**config.mk**
```make
export PLATFORM = asap7
export DESIGN_NAME = sim_run_monitor_flat
export DESIGN_NICKNAME = d
export VERILOG_FILES = /design/src/rtl/sim_run_monitor_if.sv /design/src/rtl/sim_run_monitor.sv /design/src/flat_wrapper.sv
export SDC_FILE = /design/constraint.sdc
export NUM_CORES = 1
export LEC_CHECK = 0
export BUFFER_PORTS_ARGS = -buffer_cell BUFx2_ASAP7_75t_R
export CORE_UTILIZATION = 55
export CORNER = TC
export DETAILED_ROUTE_END_ITERATION = 10
export PLACE_DENSITY = 0.75
export SLEW_MARGIN = 5
export SYNTH_ARGS = -nofsm -noshare
export SYNTH_HDL_FRONTEND = slang
export SYNTH_SLANG_ARGS = --single-unit
```
**constraint.sdc**
```tcl
# times in ps, capacitances in fF
create_clock -name clk -period 870 [get_ports clk]
set_clock_uncertainty 5 [all_clocks]
set_input_delay 174 -clock clk [delete_from_list [all_inputs] [get_ports clk]]
set_output_delay 174 -clock clk [all_outputs]
set_load 5 [all_outputs]
```
**src/rtl/sim_run_monitor_if.sv**
```systemverilog
// Harness-side bundle for sim_run_monitor: run control, retire/tohost feed,
// trace read port and run status.
interface sim_run_monitor_if #(
  parameter int unsigned XLEN  = 32,
  parameter int unsigned DEPTH = 16,
  parameter int unsigned CNT_W = 32
);
  localparam int unsigned AW = $clog2(DEPTH);

  logic             start;
  logic             retire_valid;
  logic [XLEN-1:0]  retire_pc;
  logic [31:0]      retire_inst;
  logic             tohost_valid;
  logic [XLEN-1:0]  tohost_data;
  logic [AW-1:0]    rd_idx;
  logic             rd_valid;
  logic [XLEN-1:0]  rd_pc;
  logic [31:0]      rd_inst;
  logic [CNT_W-1:0] cycle_cnt;
  logic [CNT_W-1:0] retire_cnt;
  logic [2:0]       state;
  logic             done;
  logic [XLEN-1:0]  fail_code;

  modport master (
    output start, retire_valid, retire_pc, retire_inst,
           tohost_valid, tohost_data, rd_idx,
    input  rd_valid, rd_pc, rd_inst, cycle_cnt, retire_cnt,
           state, done, fail_code
  );

  modport slave (
    input  start, retire_valid, retire_pc, retire_inst,
           tohost_valid, tohost_data, rd_idx,
    output rd_valid, rd_pc, rd_inst, cycle_cnt, retire_cnt,
           state, done, fail_code
  );
endinterface

```
**src/rtl/sim_run_monitor.sv**
```systemverilog
// Run controller: cycle/retire counters, watchdog, tohost decode and a
// circular trace of the last DEPTH retires. Optional hang detection: MONITOR_HANG_DETECT_EN.
module sim_run_monitor #(
  parameter int unsigned XLEN        = 32,
  parameter int unsigned DEPTH       = 16,
  parameter int unsigned TIMEOUT     = 100,
  parameter int unsigned CNT_W       = 32,
  parameter int unsigned STALL_LIMIT = 8
) (
  input logic              clk,
  input logic              rst,
  sim_run_monitor_if.slave bus
);
  localparam int unsigned AW = $clog2(DEPTH);
  localparam int unsigned FW = AW + 1;

  if (DEPTH < 2 || (DEPTH & (DEPTH - 1)) != 0 || TIMEOUT < 1 || STALL_LIMIT < 1) begin : g_bad_param
    $error("sim_run_monitor: illegal DEPTH/TIMEOUT/STALL_LIMIT");
  end

  typedef enum logic [2:0] {
    S_IDLE    = 3'd0,
    S_RUN     = 3'd1,
    S_PASS    = 3'd2,
    S_FAIL    = 3'd3,
    S_TIMEOUT = 3'd4,
    S_HANG    = 3'd5
  } state_t;

  state_t           r_state, w_state_nxt;
  logic [CNT_W-1:0] r_cycle_cnt, r_retire_cnt;
  logic [AW-1:0]    r_wr_ptr;
  logic [FW-1:0]    r_fill;
  logic [XLEN-1:0]  r_fail_code;
  logic             r_rd_valid;
  logic [XLEN-1:0]  r_rd_pc;
  logic [31:0]      r_rd_inst;
  logic [XLEN-1:0]  r_buf_pc   [DEPTH];
  logic [31:0]      r_buf_inst [DEPTH];

  logic          w_start_run, w_we, w_fail_load, w_hang, w_rd_hit;
  logic [AW-1:0] w_rd_addr;

  assign w_start_run = (r_state == S_IDLE) && bus.start;
  assign w_we        = (r_state == S_RUN) && bus.retire_valid;

`ifdef MONITOR_HANG_DETECT_EN
  localparam int unsigned SW = $clog2(STALL_LIMIT + 1);

  logic [SW-1:0]   r_same_cnt;
  logic [XLEN-1:0] r_prev_pc;
  logic            r_prev_vld;
  logic            w_repeat;

  // The first retire of a run has no predecessor, so it can never be a repeat.
  assign w_repeat = r_prev_vld && (bus.retire_pc == r_prev_pc);
  assign w_hang   = w_we && w_repeat && (r_same_cnt == SW'(STALL_LIMIT - 1));

  always_ff @(posedge clk or posedge rst) begin
    if (rst) begin
      r_same_cnt <= '0;
      r_prev_pc  <= '0;
      r_prev_vld <= 1'b0;
    end else if (w_start_run) begin
      r_same_cnt <= '0;
      r_prev_vld <= 1'b0;
    end else if (w_we) begin
      r_prev_pc  <= bus.retire_pc;
      r_prev_vld <= 1'b1;
      r_same_cnt <= w_repeat ? r_same_cnt + 1'b1 : '0;
    end
  end
`else
  assign w_hang = 1'b0;
`endif

  always_ff @(posedge clk or posedge rst) begin
    if (rst) r_state <= S_IDLE;
    else     r_state <= w_state_nxt;
  end

  always_comb begin
    w_state_nxt = r_state;
    w_fail_load = 1'b0;
    case (r_state)
      S_IDLE: if (bus.start) w_state_nxt = S_RUN;
      S_RUN: begin
        if (bus.tohost_valid && bus.tohost_data == XLEN'(1)) begin
          w_state_nxt = S_PASS;
        end else if (bus.tohost_valid) begin
          w_state_nxt = S_FAIL;
          w_fail_load = 1'b1;
        end else if (w_hang) begin
          w_state_nxt = S_HANG;
        end else if (r_cycle_cnt == CNT_W'(TIMEOUT - 1)) begin
          w_state_nxt = S_TIMEOUT;
        end
      end
      default: w_state_nxt = r_state;
    endcase
  end

  always_ff @(posedge clk or posedge rst) begin
    if (rst) begin
      r_cycle_cnt  <= '0;
      r_retire_cnt <= '0;
      r_wr_ptr     <= '0;
      r_fill       <= '0;
      r_fail_code  <= '0;
    end else begin
      if (w_start_run) begin
        r_cycle_cnt  <= '0;
        r_retire_cnt <= '0;
        r_wr_ptr     <= '0;
        r_fill       <= '0;
      end else if (r_state == S_RUN) begin
        r_cycle_cnt <= r_cycle_cnt + 1'b1;
        if (bus.retire_valid) begin
          r_wr_ptr     <= r_wr_ptr + 1'b1;
          r_retire_cnt <= r_retire_cnt + 1'b1;
          if (r_fill != FW'(DEPTH)) r_fill <= r_fill + 1'b1;
        end
      end
      if (w_fail_load) r_fail_code <= bus.tohost_data >> 1;
    end
  end

  // Storage is left uncleared on reset; r_fill alone decides what is readable.
  always_ff @(posedge clk) begin
    if (w_we) begin
      r_buf_pc[r_wr_ptr]   <= bus.retire_pc;
      r_buf_inst[r_wr_ptr] <= bus.retire_inst;
    end
  end

  assign w_rd_addr = r_wr_ptr - AW'(1) - bus.rd_idx;
  assign w_rd_hit  = ({1'b0, bus.rd_idx} < r_fill);

  always_ff @(posedge clk or posedge rst) begin
    if (rst) begin
      r_rd_valid <= 1'b0;
      r_rd_pc    <= '0;
      r_rd_inst  <= '0;
    end else begin
      r_rd_valid <= w_rd_hit;
      r_rd_pc    <= w_rd_hit ? r_buf_pc[w_rd_addr]   : '0;
      r_rd_inst  <= w_rd_hit ? r_buf_inst[w_rd_addr] : '0;
    end
  end

  assign bus.rd_valid   = r_rd_valid;
  assign bus.rd_pc      = r_rd_pc;
  assign bus.rd_inst    = r_rd_inst;
  assign bus.cycle_cnt  = r_cycle_cnt;
  assign bus.retire_cnt = r_retire_cnt;
  assign bus.state      = r_state;
  assign bus.done       = (r_state >= S_PASS);
  assign bus.fail_code  = r_fail_code;
endmodule

```
**src/flat_wrapper.sv**
```systemverilog
// flat-port wrapper written by rule: the top's interface ports become plain ports
module sim_run_monitor_flat 
#(
  parameter int unsigned XLEN        = 32,
  parameter int unsigned DEPTH       = 16,
  parameter int unsigned TIMEOUT     = 100,
  parameter int unsigned CNT_W       = 32,
  parameter int unsigned STALL_LIMIT = 8
)
  (clk, rst, bus_start, bus_retire_valid, bus_retire_pc, bus_retire_inst, bus_tohost_valid, bus_tohost_data, bus_rd_idx, bus_rd_valid, bus_rd_pc, bus_rd_inst, bus_cycle_cnt, bus_retire_cnt, bus_state, bus_done, bus_fail_code);
  sim_run_monitor_if #(.XLEN(XLEN), .DEPTH(DEPTH), .CNT_W(CNT_W)) bus_i ();
  input logic clk;
  input logic rst;
  input wire logic [$bits(bus_i.start)-1:0] bus_start;
  input wire logic [$bits(bus_i.retire_valid)-1:0] bus_retire_valid;
  input wire logic [$bits(bus_i.retire_pc)-1:0] bus_retire_pc;
  input wire logic [$bits(bus_i.retire_inst)-1:0] bus_retire_inst;
  input wire logic [$bits(bus_i.tohost_valid)-1:0] bus_tohost_valid;
  input wire logic [$bits(bus_i.tohost_data)-1:0] bus_tohost_data;
  input wire logic [$bits(bus_i.rd_idx)-1:0] bus_rd_idx;
  output wire logic [$bits(bus_i.rd_valid)-1:0] bus_rd_valid;
  output wire logic [$bits(bus_i.rd_pc)-1:0] bus_rd_pc;
  output wire logic [$bits(bus_i.rd_inst)-1:0] bus_rd_inst;
  output wire logic [$bits(bus_i.cycle_cnt)-1:0] bus_cycle_cnt;
  output wire logic [$bits(bus_i.retire_cnt)-1:0] bus_retire_cnt;
  output wire logic [$bits(bus_i.state)-1:0] bus_state;
  output wire logic [$bits(bus_i.done)-1:0] bus_done;
  output wire logic [$bits(bus_i.fail_code)-1:0] bus_fail_code;
  assign bus_i.start = bus_start;
  assign bus_i.retire_valid = bus_retire_valid;
  assign bus_i.retire_pc = bus_retire_pc;
  assign bus_i.retire_inst = bus_retire_inst;
  assign bus_i.tohost_valid = bus_tohost_valid;
  assign bus_i.tohost_data = bus_tohost_data;
  assign bus_i.rd_idx = bus_rd_idx;
  assign bus_rd_valid = bus_i.rd_valid;
  assign bus_rd_pc = bus_i.rd_pc;
  assign bus_rd_inst = bus_i.rd_inst;
  assign bus_cycle_cnt = bus_i.cycle_cnt;
  assign bus_retire_cnt = bus_i.retire_cnt;
  assign bus_state = bus_i.state;
  assign bus_done = bus_i.done;
  assign bus_fail_code = bus_i.fail_code;
  sim_run_monitor #(.XLEN(XLEN), .DEPTH(DEPTH), .TIMEOUT(TIMEOUT), .CNT_W(CNT_W), .STALL_LIMIT(STALL_LIMIT)) u_core (.clk(clk), .rst(rst), .bus(bus_i));
endmodule
```
==> results of run 1 <==
[stage by stage]
| step | instance area (um2) | setup slack, ps |
|---|---|---|
| after floorplan | 791 | 222 |
| after global placement | 790 | 201 |
| after detailed placement | 790 | 200 |
| after CTS | 816 | 296 |
| final | 817 | 276 |
| after global routing | 817 | 266 |
[layout by cell type (no fill, tap or decap), drive strengths merged, types with 32 or more instances in the layout]
cell / Yosys / routed
AO21: 1309 / 1309
NOR2: 1107 / 1107
DFFHQN: 1024 / 1024
OR3: 546 / 546
BUF: 554 / 439
AND2: 290 / 290
AND3: 226 / 226
INV: 191 / 201
DFFASRHQN: 172 / 172
TIEHI: 1 / 172
OA21: 163 / 163
NAND2: 108 / 108
OA211: 83 / 83
OAI21: 81 / 81
AO32: 64 / 64
OR4: 32 / 32
[worst max-delay path by stage]
stage / startpoint / to / slack [ps] / cells after the start
3_5_place_dp: bus_rd_idx[0] / u_core.bus.rd_inst[9] / 200 / 11
6_report: u_core.r_wr_ptr[0] / u_core.bus.rd_inst[9] / 276 / 10
5_1_grt: u_core.r_wr_ptr[0] / u_core.bus.rd_inst[9] / 266 / 10
2_1_floorplan: rst / u_core.bus.cycle_cnt[0] / 222 / 1
3_3_place_gp: bus_rd_idx[0] / u_core.bus.rd_pc[30] / 201 / 11
4_1_cts: u_core.r_wr_ptr[0] / u_core.bus.rd_inst[9] / 296 / 10
[kinds of logic after synthesis]
kind of cell             after synthesis  share of synthesized area, %
flip-flops                          1196                          46.4
buffers and inverters                745                          6.23
adder cells (fa/ha/maj)                4                        0.0763
XOR/XNOR                              25                         0.512
other                                  2                        0.0112
AO/OA/AOI/OAI                       1708                          20.3
AND/OR/NAND/NOR                     2357                          26.5
[area by class of cell]
class                      instances  area [um2]
fill                            7224         598
multi-input combinational       4094         371
sequential                      1196         364
timing repair buffer             337        29.5
clock buffer                     102        25.1
tap                              348        10.1
inverter                         191        8.44
tie                              173        7.57
clock inverter                    10       0.904
[power groups by stage]
| stage | combinational (W) | sequential [W] | clock [W] |
|---|---|---|---|
| final | 0.00341 | 0.00308 | 0.00116 |
| after global routing | 0.00356 | 0.00311 | 0.00122 |
| after CTS | 0.00339 | 0.00308 | 0.00117 |
| after detailed placement | 0.00337 | 0.00314 | 0 |
| after global placement | 0.00335 | 0.00313 | 0 |
| after floorplan | 0.00305 | 0.00308 | 0 |
[critical path: cells and delay by family, from the launching register on]
family                   cells  cell delay, ps
AO/OA/AOI/OAI                2              68
adder cells (fa/ha/maj)      1              73
buffers and inverters        4             213
flip-flops                   1              85
AND/OR/NAND/NOR              3              82
[synth_stat cells, drive strengths merged, types with 3 or more instances]
master and instances:
AOI211 3, AO32 64, DFFASRHQN 172, AND2 290, NAND2 108, INV 191, AND3 226, AO21 1309
XNOR2 24, DFFHQN 1024, AOI21 3, OA21 163, BUF 554, OR3 546, OA211 83, OR4 32
OR5 14, AND4 8, NOR2 1107, OAI21 81, MAJ 3, AND5 5, OR2 19
[per-layer routing]
layer / GRT usage [%] / part of all wire [%] / vias up
M6: 0 / 0.13 / 0
M4: 3.44 / 12 / 269
M3: 23.9 / 46 / 2974
M5: 1.79 / 2.1 / 5
M1: - / - / 20107
M2: 30.8 / 39 / 28638
M7: 0 / 0 / -
[sequential cells by signal, indices dropped and copies added, names as in the netlist, 5 cells and up]
name and count:
u_core.r_buf_pc 512, u_core.r_fill 5, u_core.bus.rd_inst 32, u_core.bus.rd_pc 32
u_core.bus.fail_code 31, u_core.r_buf_inst 512, u_core.bus.retire_cnt 32, u_core.bus.cycle_cnt 32
==> impl_metrics.tcl, run 1 <==
set metrics [dict create \
    status "finished clean" \
    irDropWorstVdd_mv 8.93 \
    synth.largest_area_cell "DFFHQNx1" \
    p_comb_share_pct 44.6 \
    clock_tree.buffer_depth 3 \
    final_cells 6451 \
    grt_pass1_wl_um 25200 \
    path_max_fanout 69 \
    synth_cells 6037 \
    place.gp.congestion 0.559 \
    cts_buffers 60 \
    slowest_delay_ps 85 \
    route.detailed.drc 0 \
    min_to "u_core.bus.fail_code[14]" \
    htree_levels 2 \
    grt_pass1_vias 46525 \
    wl_m2_um 6540 \
    yosys_register_bits 1196 \
    dr_wl_m4_um 2010 \
    fin_nets 6159 \
    switching_share_pct 34.2 \
    post-cts-setup-buffer-count 0 \
    synth_cell_type_count 38 \
    synthFlopType "DFFHQNx1" \
    worst_hold_path.num_cells 2 \
    dieWidth_um 39.8 \
    wl_m3_um 7660 \
    ant_nets 0 \
    leakagePower_nw 689 \
    drt-initial-drc-count 1195 \
    grt_max_degree 166 \
    path_clk_slew_ps 17 \
    ys.warnings.count 1 \
    r2r_cells 10 \
    synthToLayoutAreaGrowth_pct 4.18 \
    setup_viol 0 \
    via_per_inst 8.06 \
    min_period_ps 594 \
    final-hold-violation-count 0 \
    grt-ovfl-total 0 \
    hold_path_startpoint "u_core.bus.fail_code[14]" \
    ys_seq_area_share_pct 46.4 \
    r2r_end "u_core.bus.rd_inst[9]" \
    core_area_um2 1410 \
    cts_hold_buf 0 \
    max_freq_mhz 1680 \
    place_hpwl_um 8810 \
    clk_latency_ps 117 \
    p_per_area_nw_per_um2 9370 \
    numPlacedInstances 6338 \
    seqPwrFrac_pct 40.2 \
    slew_headroom_pct 9.53 \
    reg2reg_slack_ps 276 \
    grt_util_all_layers_pct 12.2 \
    utilization_pct 57.7 \
    first_pass_iters 4 \
    maxCapViolations 0 \
    worstMarginPinSlew_ps 290 \
    cp-start-kind "register" \
    drive_above_1_share_pct 17.0 \
    io_pins 270 \
    critPathKind "reg -> reg" \
    cpMaxStageDelayCell "DFFASRHQNx1" \
    end_kind "register" \
    rsz0062_at_grt "no" \
    post-route-period-util_pct 68.3 \
    die_area_um2 1580 \
    intPower_w 0.00504 \
    portBuffers 268 \
    reg2reg_from "u_core.r_wr_ptr[0]" \
    cp_data_arrival_time_ps 676 \
    wl_um 16600 \
    num_vias 51993 \
    routedWlPerCell_um 2.57 \
    n_antenna_cell 0 \
    required_ps 952 \
    cp_cell_sequence "NOR2x1 -> INVx1 -> FAx1 -> BUFx6f -> INVx4 -> BUFx10 -> OR3x1 -> OA211x2 -> NAND2x1 -> AO32x1" \
    start_util_pct 55.4 \
    hp-class "reg -> reg" \
    synth-async-reset-ratio_pct 14.4 \
    root_buffer "BUFx8" \
    clock_sinks 1196 \
    synth_area_um2 784 \
    clkPwrFrac_pct 15.2 \
    p_sw_w 0.00262 \
    die_h_um 39.8 \
    cts_resized 0 \
    syn_avg_cell_area_um2 0.130 \
    synth_area_leaders "DFFHQNx1, AO21x1, NOR2x1" \
    synth_top_cell_area_share_pct 38.1 \
    fp-row-count 139 \
    hold_ws_ps 65.1 \
    final.setup.tns_ps 0 \
    slew_viol_final 0 \
    tritoncts "done" \
    finalPower_w 0.00765 \
]
Power figures use the tool's default switching activity.
==> run 2, diff against run 1 <==
--- a/config.mk
+++ b/config.mk
@@ -9,7 +9,7 @@
 export CORE_UTILIZATION = 55
 export CORNER = TC
 export DETAILED_ROUTE_END_ITERATION = 10
-export PLACE_DENSITY = 0.75
+export PLACE_DENSITY = 0.77
 export SLEW_MARGIN = 5
 export SYNTH_ARGS = -nofsm -noshare
 export SYNTH_HDL_FRONTEND = slang
==> constraint.sdc (replaced) <==
# times in ps, capacitances in fF
create_clock -name clk -period 510 [get_ports clk]
set_clock_uncertainty 5 [all_clocks]
set_input_delay 102 -clock clk [delete_from_list [all_inputs] [get_ports clk]]
set_output_delay 102 -clock clk [all_outputs]
set_load 5 [all_outputs]
==> run 2 against run 1 <==
Sequential share of layout area is 0.67 points lower. Global-route usage is 0.12 points higher. Largest cell class unchanged. Die area stayed put.
==> impl_metrics.tcl, run 2 (synthesis results as in run 1) <==
set metrics [dict create \
    dieWidth_um 39.8 \
    grt_util_all_layers_pct 12.3 \
    drive_above_1_share_pct 18.4 \
    routedWlPerCell_um 2.56 \
    synthToLayoutAreaGrowth_pct 5.77 \
    utilization_pct 58.6 \
    cts_resized 0 \
    n_antenna_cell 0 \
    slew_headroom_pct 21.8 \
    grt_pass1_wl_um 25600 \
    cts_buffers 61 \
    reg.largest.list "u_core.r_buf_inst: 512 flops, u_core.r_buf_pc: 512 flops" \
    slew_viol_final 0 \
    final.setup.tns_ps 0 \
    seq_area_um2 364 \
    num_vias 52774 \
    maxCapViolations 0 \
    htree_levels 2 \
    die_area_um2 1580 \
    root_buffer "BUFx8" \
    critPathKind "reg -> reg" \
    finalPower_w 0.0132 \
    p_per_area_nw_per_um2 15900 \
    numPlacedInstances 6404 \
    path_clk_slew_ps 18 \
    end_kind "register" \
    fin_nets 6258 \
    start_util_pct 55.4 \
    portBuffers 268 \
    required_ps 593 \
    grt_pass1_vias 47176 \
    wl_um 16800 \
    die_h_um 39.8 \
    io_pins 270 \
    via_per_inst 8.05 \
    fp-row-count 139 \
    ant_nets 0 \
    cp-start-kind "register" \
    grt_max_degree 109 \
    worstMarginPinSlew_ps 250 \
    hp-class "in -> reg" \
    path_max_fanout 96 \
    cp_data_arrival_time_ps 557 \
    tritoncts "done" \
    layout_common_cells "AO21x1, NOR2x1, DFFHQNx1, OR3x1, BUFx2" \
    final_common_cell "AO21x1" \
    clock_tree.buffer_depth 3 \
    max_freq_mhz 2110 \
    num-fill-cells 7109 \
    post-route-period-util_pct 93.0 \
    first_pass_iters 4 \
    leakagePower_nw 710 \
    status "finished clean" \
    rsz0062_at_grt "no" \
    drt-initial-drc-count 1430 \
    grt-ovfl-total 0 \
    place.gp.congestion 0.557 \
    route.detailed.drc 0 \
    clk_latency_ps 115 \
    min_period_ps 474 \
    clock_sinks 1196 \
    setup_viol 0 \
    final_cells 6553 \
    irDropWorstVdd_mv 8.07 \
    core_area_um2 1410 \
    place_hpwl_um 9800 \
    multi_input_area_um2 371 \
    final-hold-violation-count 0 \
]
[run 2: layer usage]
layer	wire length (um)	global-route usage (%)	up-vias
M7	0	0	-
M6	5	0	0
M5	289	1.57	4
M4	2110	3.42	255
M3	7890	24.5	3232
M2	6480	31.0	28975
M1	-	-	20308
[run 2: area by class of cell]
type	count	share of cell area [%]
clock buffer	101	3.06
multi-input combinational	4094	44.8
tie	173	0.913
inverter	191	1.02
tap	348	1.22
clock inverter	15	0.239
timing repair buffer	435	4.90
sequential	1196	43.9
[run 2: worst max-delay path: stages (launching register included)]
cell and delay (ps):
DFFASRHQNx1 92, FAx1 87, BUFx3 35, BUFx10 30, OR3x1 57, AND3x1 19
OA21x2 18, NOR2x1 11, AO32x1 25
[run 2: path summary, 6_finish.rpt]
path / from / to / slack, ps / depth (start not counted)
min in group asynchronous: rst / u_core.bus.rd_inst[20] / 23 / 3
max in group asynchronous: rst / u_core.bus.cycle_cnt[18] / 346 / 4
setup reg to reg: u_core.r_wr_ptr[1] / u_core.bus.rd_pc[16] / 36 / 8
setup / recovery: u_core.r_wr_ptr[1] / u_core.bus.rd_pc[16] / 36 / 8
hold reg to reg: u_core.bus.fail_code[1] / u_core.bus.fail_code[1] / 66 / 2
hold / removal: bus_rd_idx[3] / u_core.bus.rd_valid / 18 / 3
[run 2: power by group]
| part | switching (W) | internal (W) | total [W] |
|---|---|---|---|
| logic | 0.00284 | 0.00306 | 0.00589 |
| clock network | 0.000968 | 0.00105 | 0.00202 |
| registers | 0.000697 | 0.00456 | 0.00526 |
| total | 0.00450 | 0.00867 | 0.0132 |
[run 2: what timing repair did]
action	4_1_cts	5_1_grt
hold buffers	32	1
setup buffers	0	0
hold endpoints to repair	32	3
[run 2: stage by stage]
step	setup slack [ps]	hold slack [ps]	cell area (um2)
floorplan	86.7	64.0	791
global placement	33.3	65.2	799
detailed placement	27.2	65.5	799
CTS	72.8	0.968	829
global route	34.3	9.47	829
finish	35.8	17.8	829
==> run 3, diff against run 2 <==
--- a/config.mk
+++ b/config.mk
@@ -6,10 +6,12 @@
 export NUM_CORES = 1
 export LEC_CHECK = 0
 export BUFFER_PORTS_ARGS = -buffer_cell BUFx2_ASAP7_75t_R
+export CAP_MARGIN = 20
 export CORE_UTILIZATION = 55
 export CORNER = TC
 export DETAILED_ROUTE_END_ITERATION = 10
 export PLACE_DENSITY = 0.77
+export REMOVE_ABC_BUFFERS = 1
 export SLEW_MARGIN = 5
 export SYNTH_ARGS = -nofsm -noshare
 export SYNTH_HDL_FRONTEND = slang
==> run 3 against run 2 <==
Count of clock-buffer cells in the layout decreased by 3. Critical path depth did not move. Fmax increased by 2.8%. Sequential share of layout area decreased by 0.13 points. Critical path type unchanged. Register-to-register slack better by 13 ps.
==> impl_metrics.tcl, run 3 (synthesis results as in run 1) <==
set metrics [dict create \
    root_buffer "BUFx8" \
    final_area_um2 831 \
    final_common_cell "AO21x1" \
    post-route-period-util_pct 90.5 \
    dpl_worst_slack_ps -55.5 \
    start_util_pct 55.4 \
    worstMarginPinSlew_ps 241 \
    via_per_inst 8.06 \
    reg.largest.list "u_core.r_buf_inst: 512 flops, u_core.r_buf_pc: 512 flops" \
    drive_above_1_share_pct 18.7 \
    grt_max_degree 112 \
    clock_tree.buffer_depth 3 \
    fp-row-count 139 \
    place_area_um2 801 \
    cp_data_arrival_time_ps 546 \
    clkPwrFrac_pct 15.5 \
    grt_pass1_wl_um 25500 \
    p_per_area_nw_per_um2 15900 \
    slew_headroom_pct 24.6 \
    required_ps 594 \
    grt-ovfl-total 0 \
    leakagePower_nw 713 \
    slew_viol_final 0 \
    grt_pass1_vias 46759 \
    final.setup.tns_ps 0 \
    intPower_w 0.00871 \
    critPathKind "reg -> reg" \
    layout_common_cells "AO21x1, NOR2x1, DFFHQNx1, OR3x1, BUFx2" \
    route.detailed.drc 0 \
    drt-initial-drc-count 1394 \
    routedWlPerCell_um 2.56 \
    reg2reg_slack_ps 49 \
    end_kind "register" \
    irDropWorstVdd_mv 6.57 \
    path_max_fanout 111 \
    setup_viol 0 \
    fin_ws_ps 48.6 \
    path_clk_slew_ps 26 \
    rsz0062_at_grt "no" \
    status "finished clean" \
    maxCapViolations 0 \
    portBuffers 268 \
    cp-start-kind "register" \
    r2r_cells 8 \
    cts_buffers 61 \
    wl_um 16800 \
    first_pass_iters 4 \
    n_antenna_cell 0 \
    dieWidth_um 39.8 \
    final-hold-violation-count 0 \
    place_hpwl_um 9880 \
    htree_levels 2 \
    die_area_um2 1580 \
    place.gp.congestion 0.555 \
    fin_nets 6277 \
    min_period_ps 461 \
    numPlacedInstances 6420 \
    core_area_um2 1410 \
    switching_share_pct 34.3 \
    seqPwrFrac_pct 39.6 \
    cts_resized 0 \
    io_pins 270 \
    reg2reg_from "u_core.r_wr_ptr[0]" \
    hp-class "in -> async" \
    ant_nets 0 \
    synthToLayoutAreaGrowth_pct 6.07 \
    hold_ws_ps 14.5 \
    num_vias 52953 \
    p_comb_share_pct 44.9 \
    p_sw_w 0.00454 \
    clock_sinks 1196 \
    clk_latency_ps 124 \
    r2r_end "u_core.bus.rd_inst[7]" \
    die_h_um 39.8 \
    tritoncts "done" \
    grt_util_all_layers_pct 12.3 \
    max_freq_mhz 2170 \
    final_cells 6572 \
]
-- run 3: cell types whose count changed in the layout (fill, tap and decap cells not counted), moves of 2 or more --
cell          delta
BUFx3            +3
BUFx4f           +5
BUFx24           -3
BUFx16f          -2
BUFx6f          +12
INVx6            +2
BUFx2            -4
INVx3            +2
BUFx8            -4
CKINVDCx5p33     -3
BUFx10           +9
-- run 3: worst max-delay path, cell delays in order (launching register included) --
cell         delay [ps]
DFFASRHQNx1          65
BUFx3                28
XNOR2x2              56
BUFx10               43
AND2x2               59
AO21x1               25
OA211x2              33
NAND2x1              11
AO32x1               26
-- run 3: per-stage QoR --
step,power [W],util (%)
detailed placement,0.0112,56.6
global placement,0.0112,56.6
finish,0.0133,58.8
global route,0.0136,58.8
floorplan,0.00956,-
CTS,0.0132,58.8
-- run 3: power groups by stage --
| stage | sequential (W) | combinational (W) | clock (W) |
|---|---|---|---|
| after floorplan | 0.00525 | 0.00431 | 0 |
| after global placement | 0.00534 | 0.00584 | 0 |
| after detailed placement | 0.00535 | 0.00588 | 0 |
| after CTS | 0.00525 | 0.00592 | 0.00206 |
| after global routing | 0.00530 | 0.00619 | 0.00214 |
| final | 0.00525 | 0.00595 | 0.00206 |
-- run 3: timing repair --
action | in CTS | in global routing
setup endpoints to repair | 7 | 0
endpoints found under the hold margin | 43 | 0
hold buffers | 34 | 0
setup buffers | 2 | 0
-- run 3: area by class of cell --
| class | count | area, um2 |
|---|---|---|
| fillers | 7002 | 583 |
| multi-input cells | 4094 | 371 |
| flip-flops and latches | 1196 | 364 |
| repair buffers | 454 | 42.1 |
| clock buffers | 98 | 25.3 |
| well taps | 348 | 10.1 |
| inverters | 191 | 8.44 |
| tie cells | 173 | 7.57 |
| clock inverters | 18 | 2.90 |
-- run 3: worst max path at each step --
stage | start | endpoint | slack (ps)
6_report | u_core.r_wr_ptr[0] | u_core.bus.rd_inst[7] | 49
5_1_grt | u_core.r_wr_ptr[0] | u_core.bus.rd_pc[18] | 65
4_1_cts | u_core.r_wr_ptr[0] | u_core.bus.rd_inst[20] | 92
3_5_place_dp | bus_rd_idx[0] | u_core.bus.rd_inst[26] | -55
3_3_place_gp | bus_rd_idx[0] | u_core.bus.rd_inst[30] | -49
2_1_floorplan | bus_rd_idx[0] | u_core.bus.rd_pc[30] | -9817
-- run 3: layer usage --
layer	vias to the layer above	track usage, %	routed length (um)	share of wire, %
M6	0	0	2	0.012
M3	3276	24.7	7960	47
M2	29129	31.7	6520	39
M1	20346	-	-	-
M7	-	0	0	0
M5	2	1.66	312	1.9
M4	200	2.05	1990	12
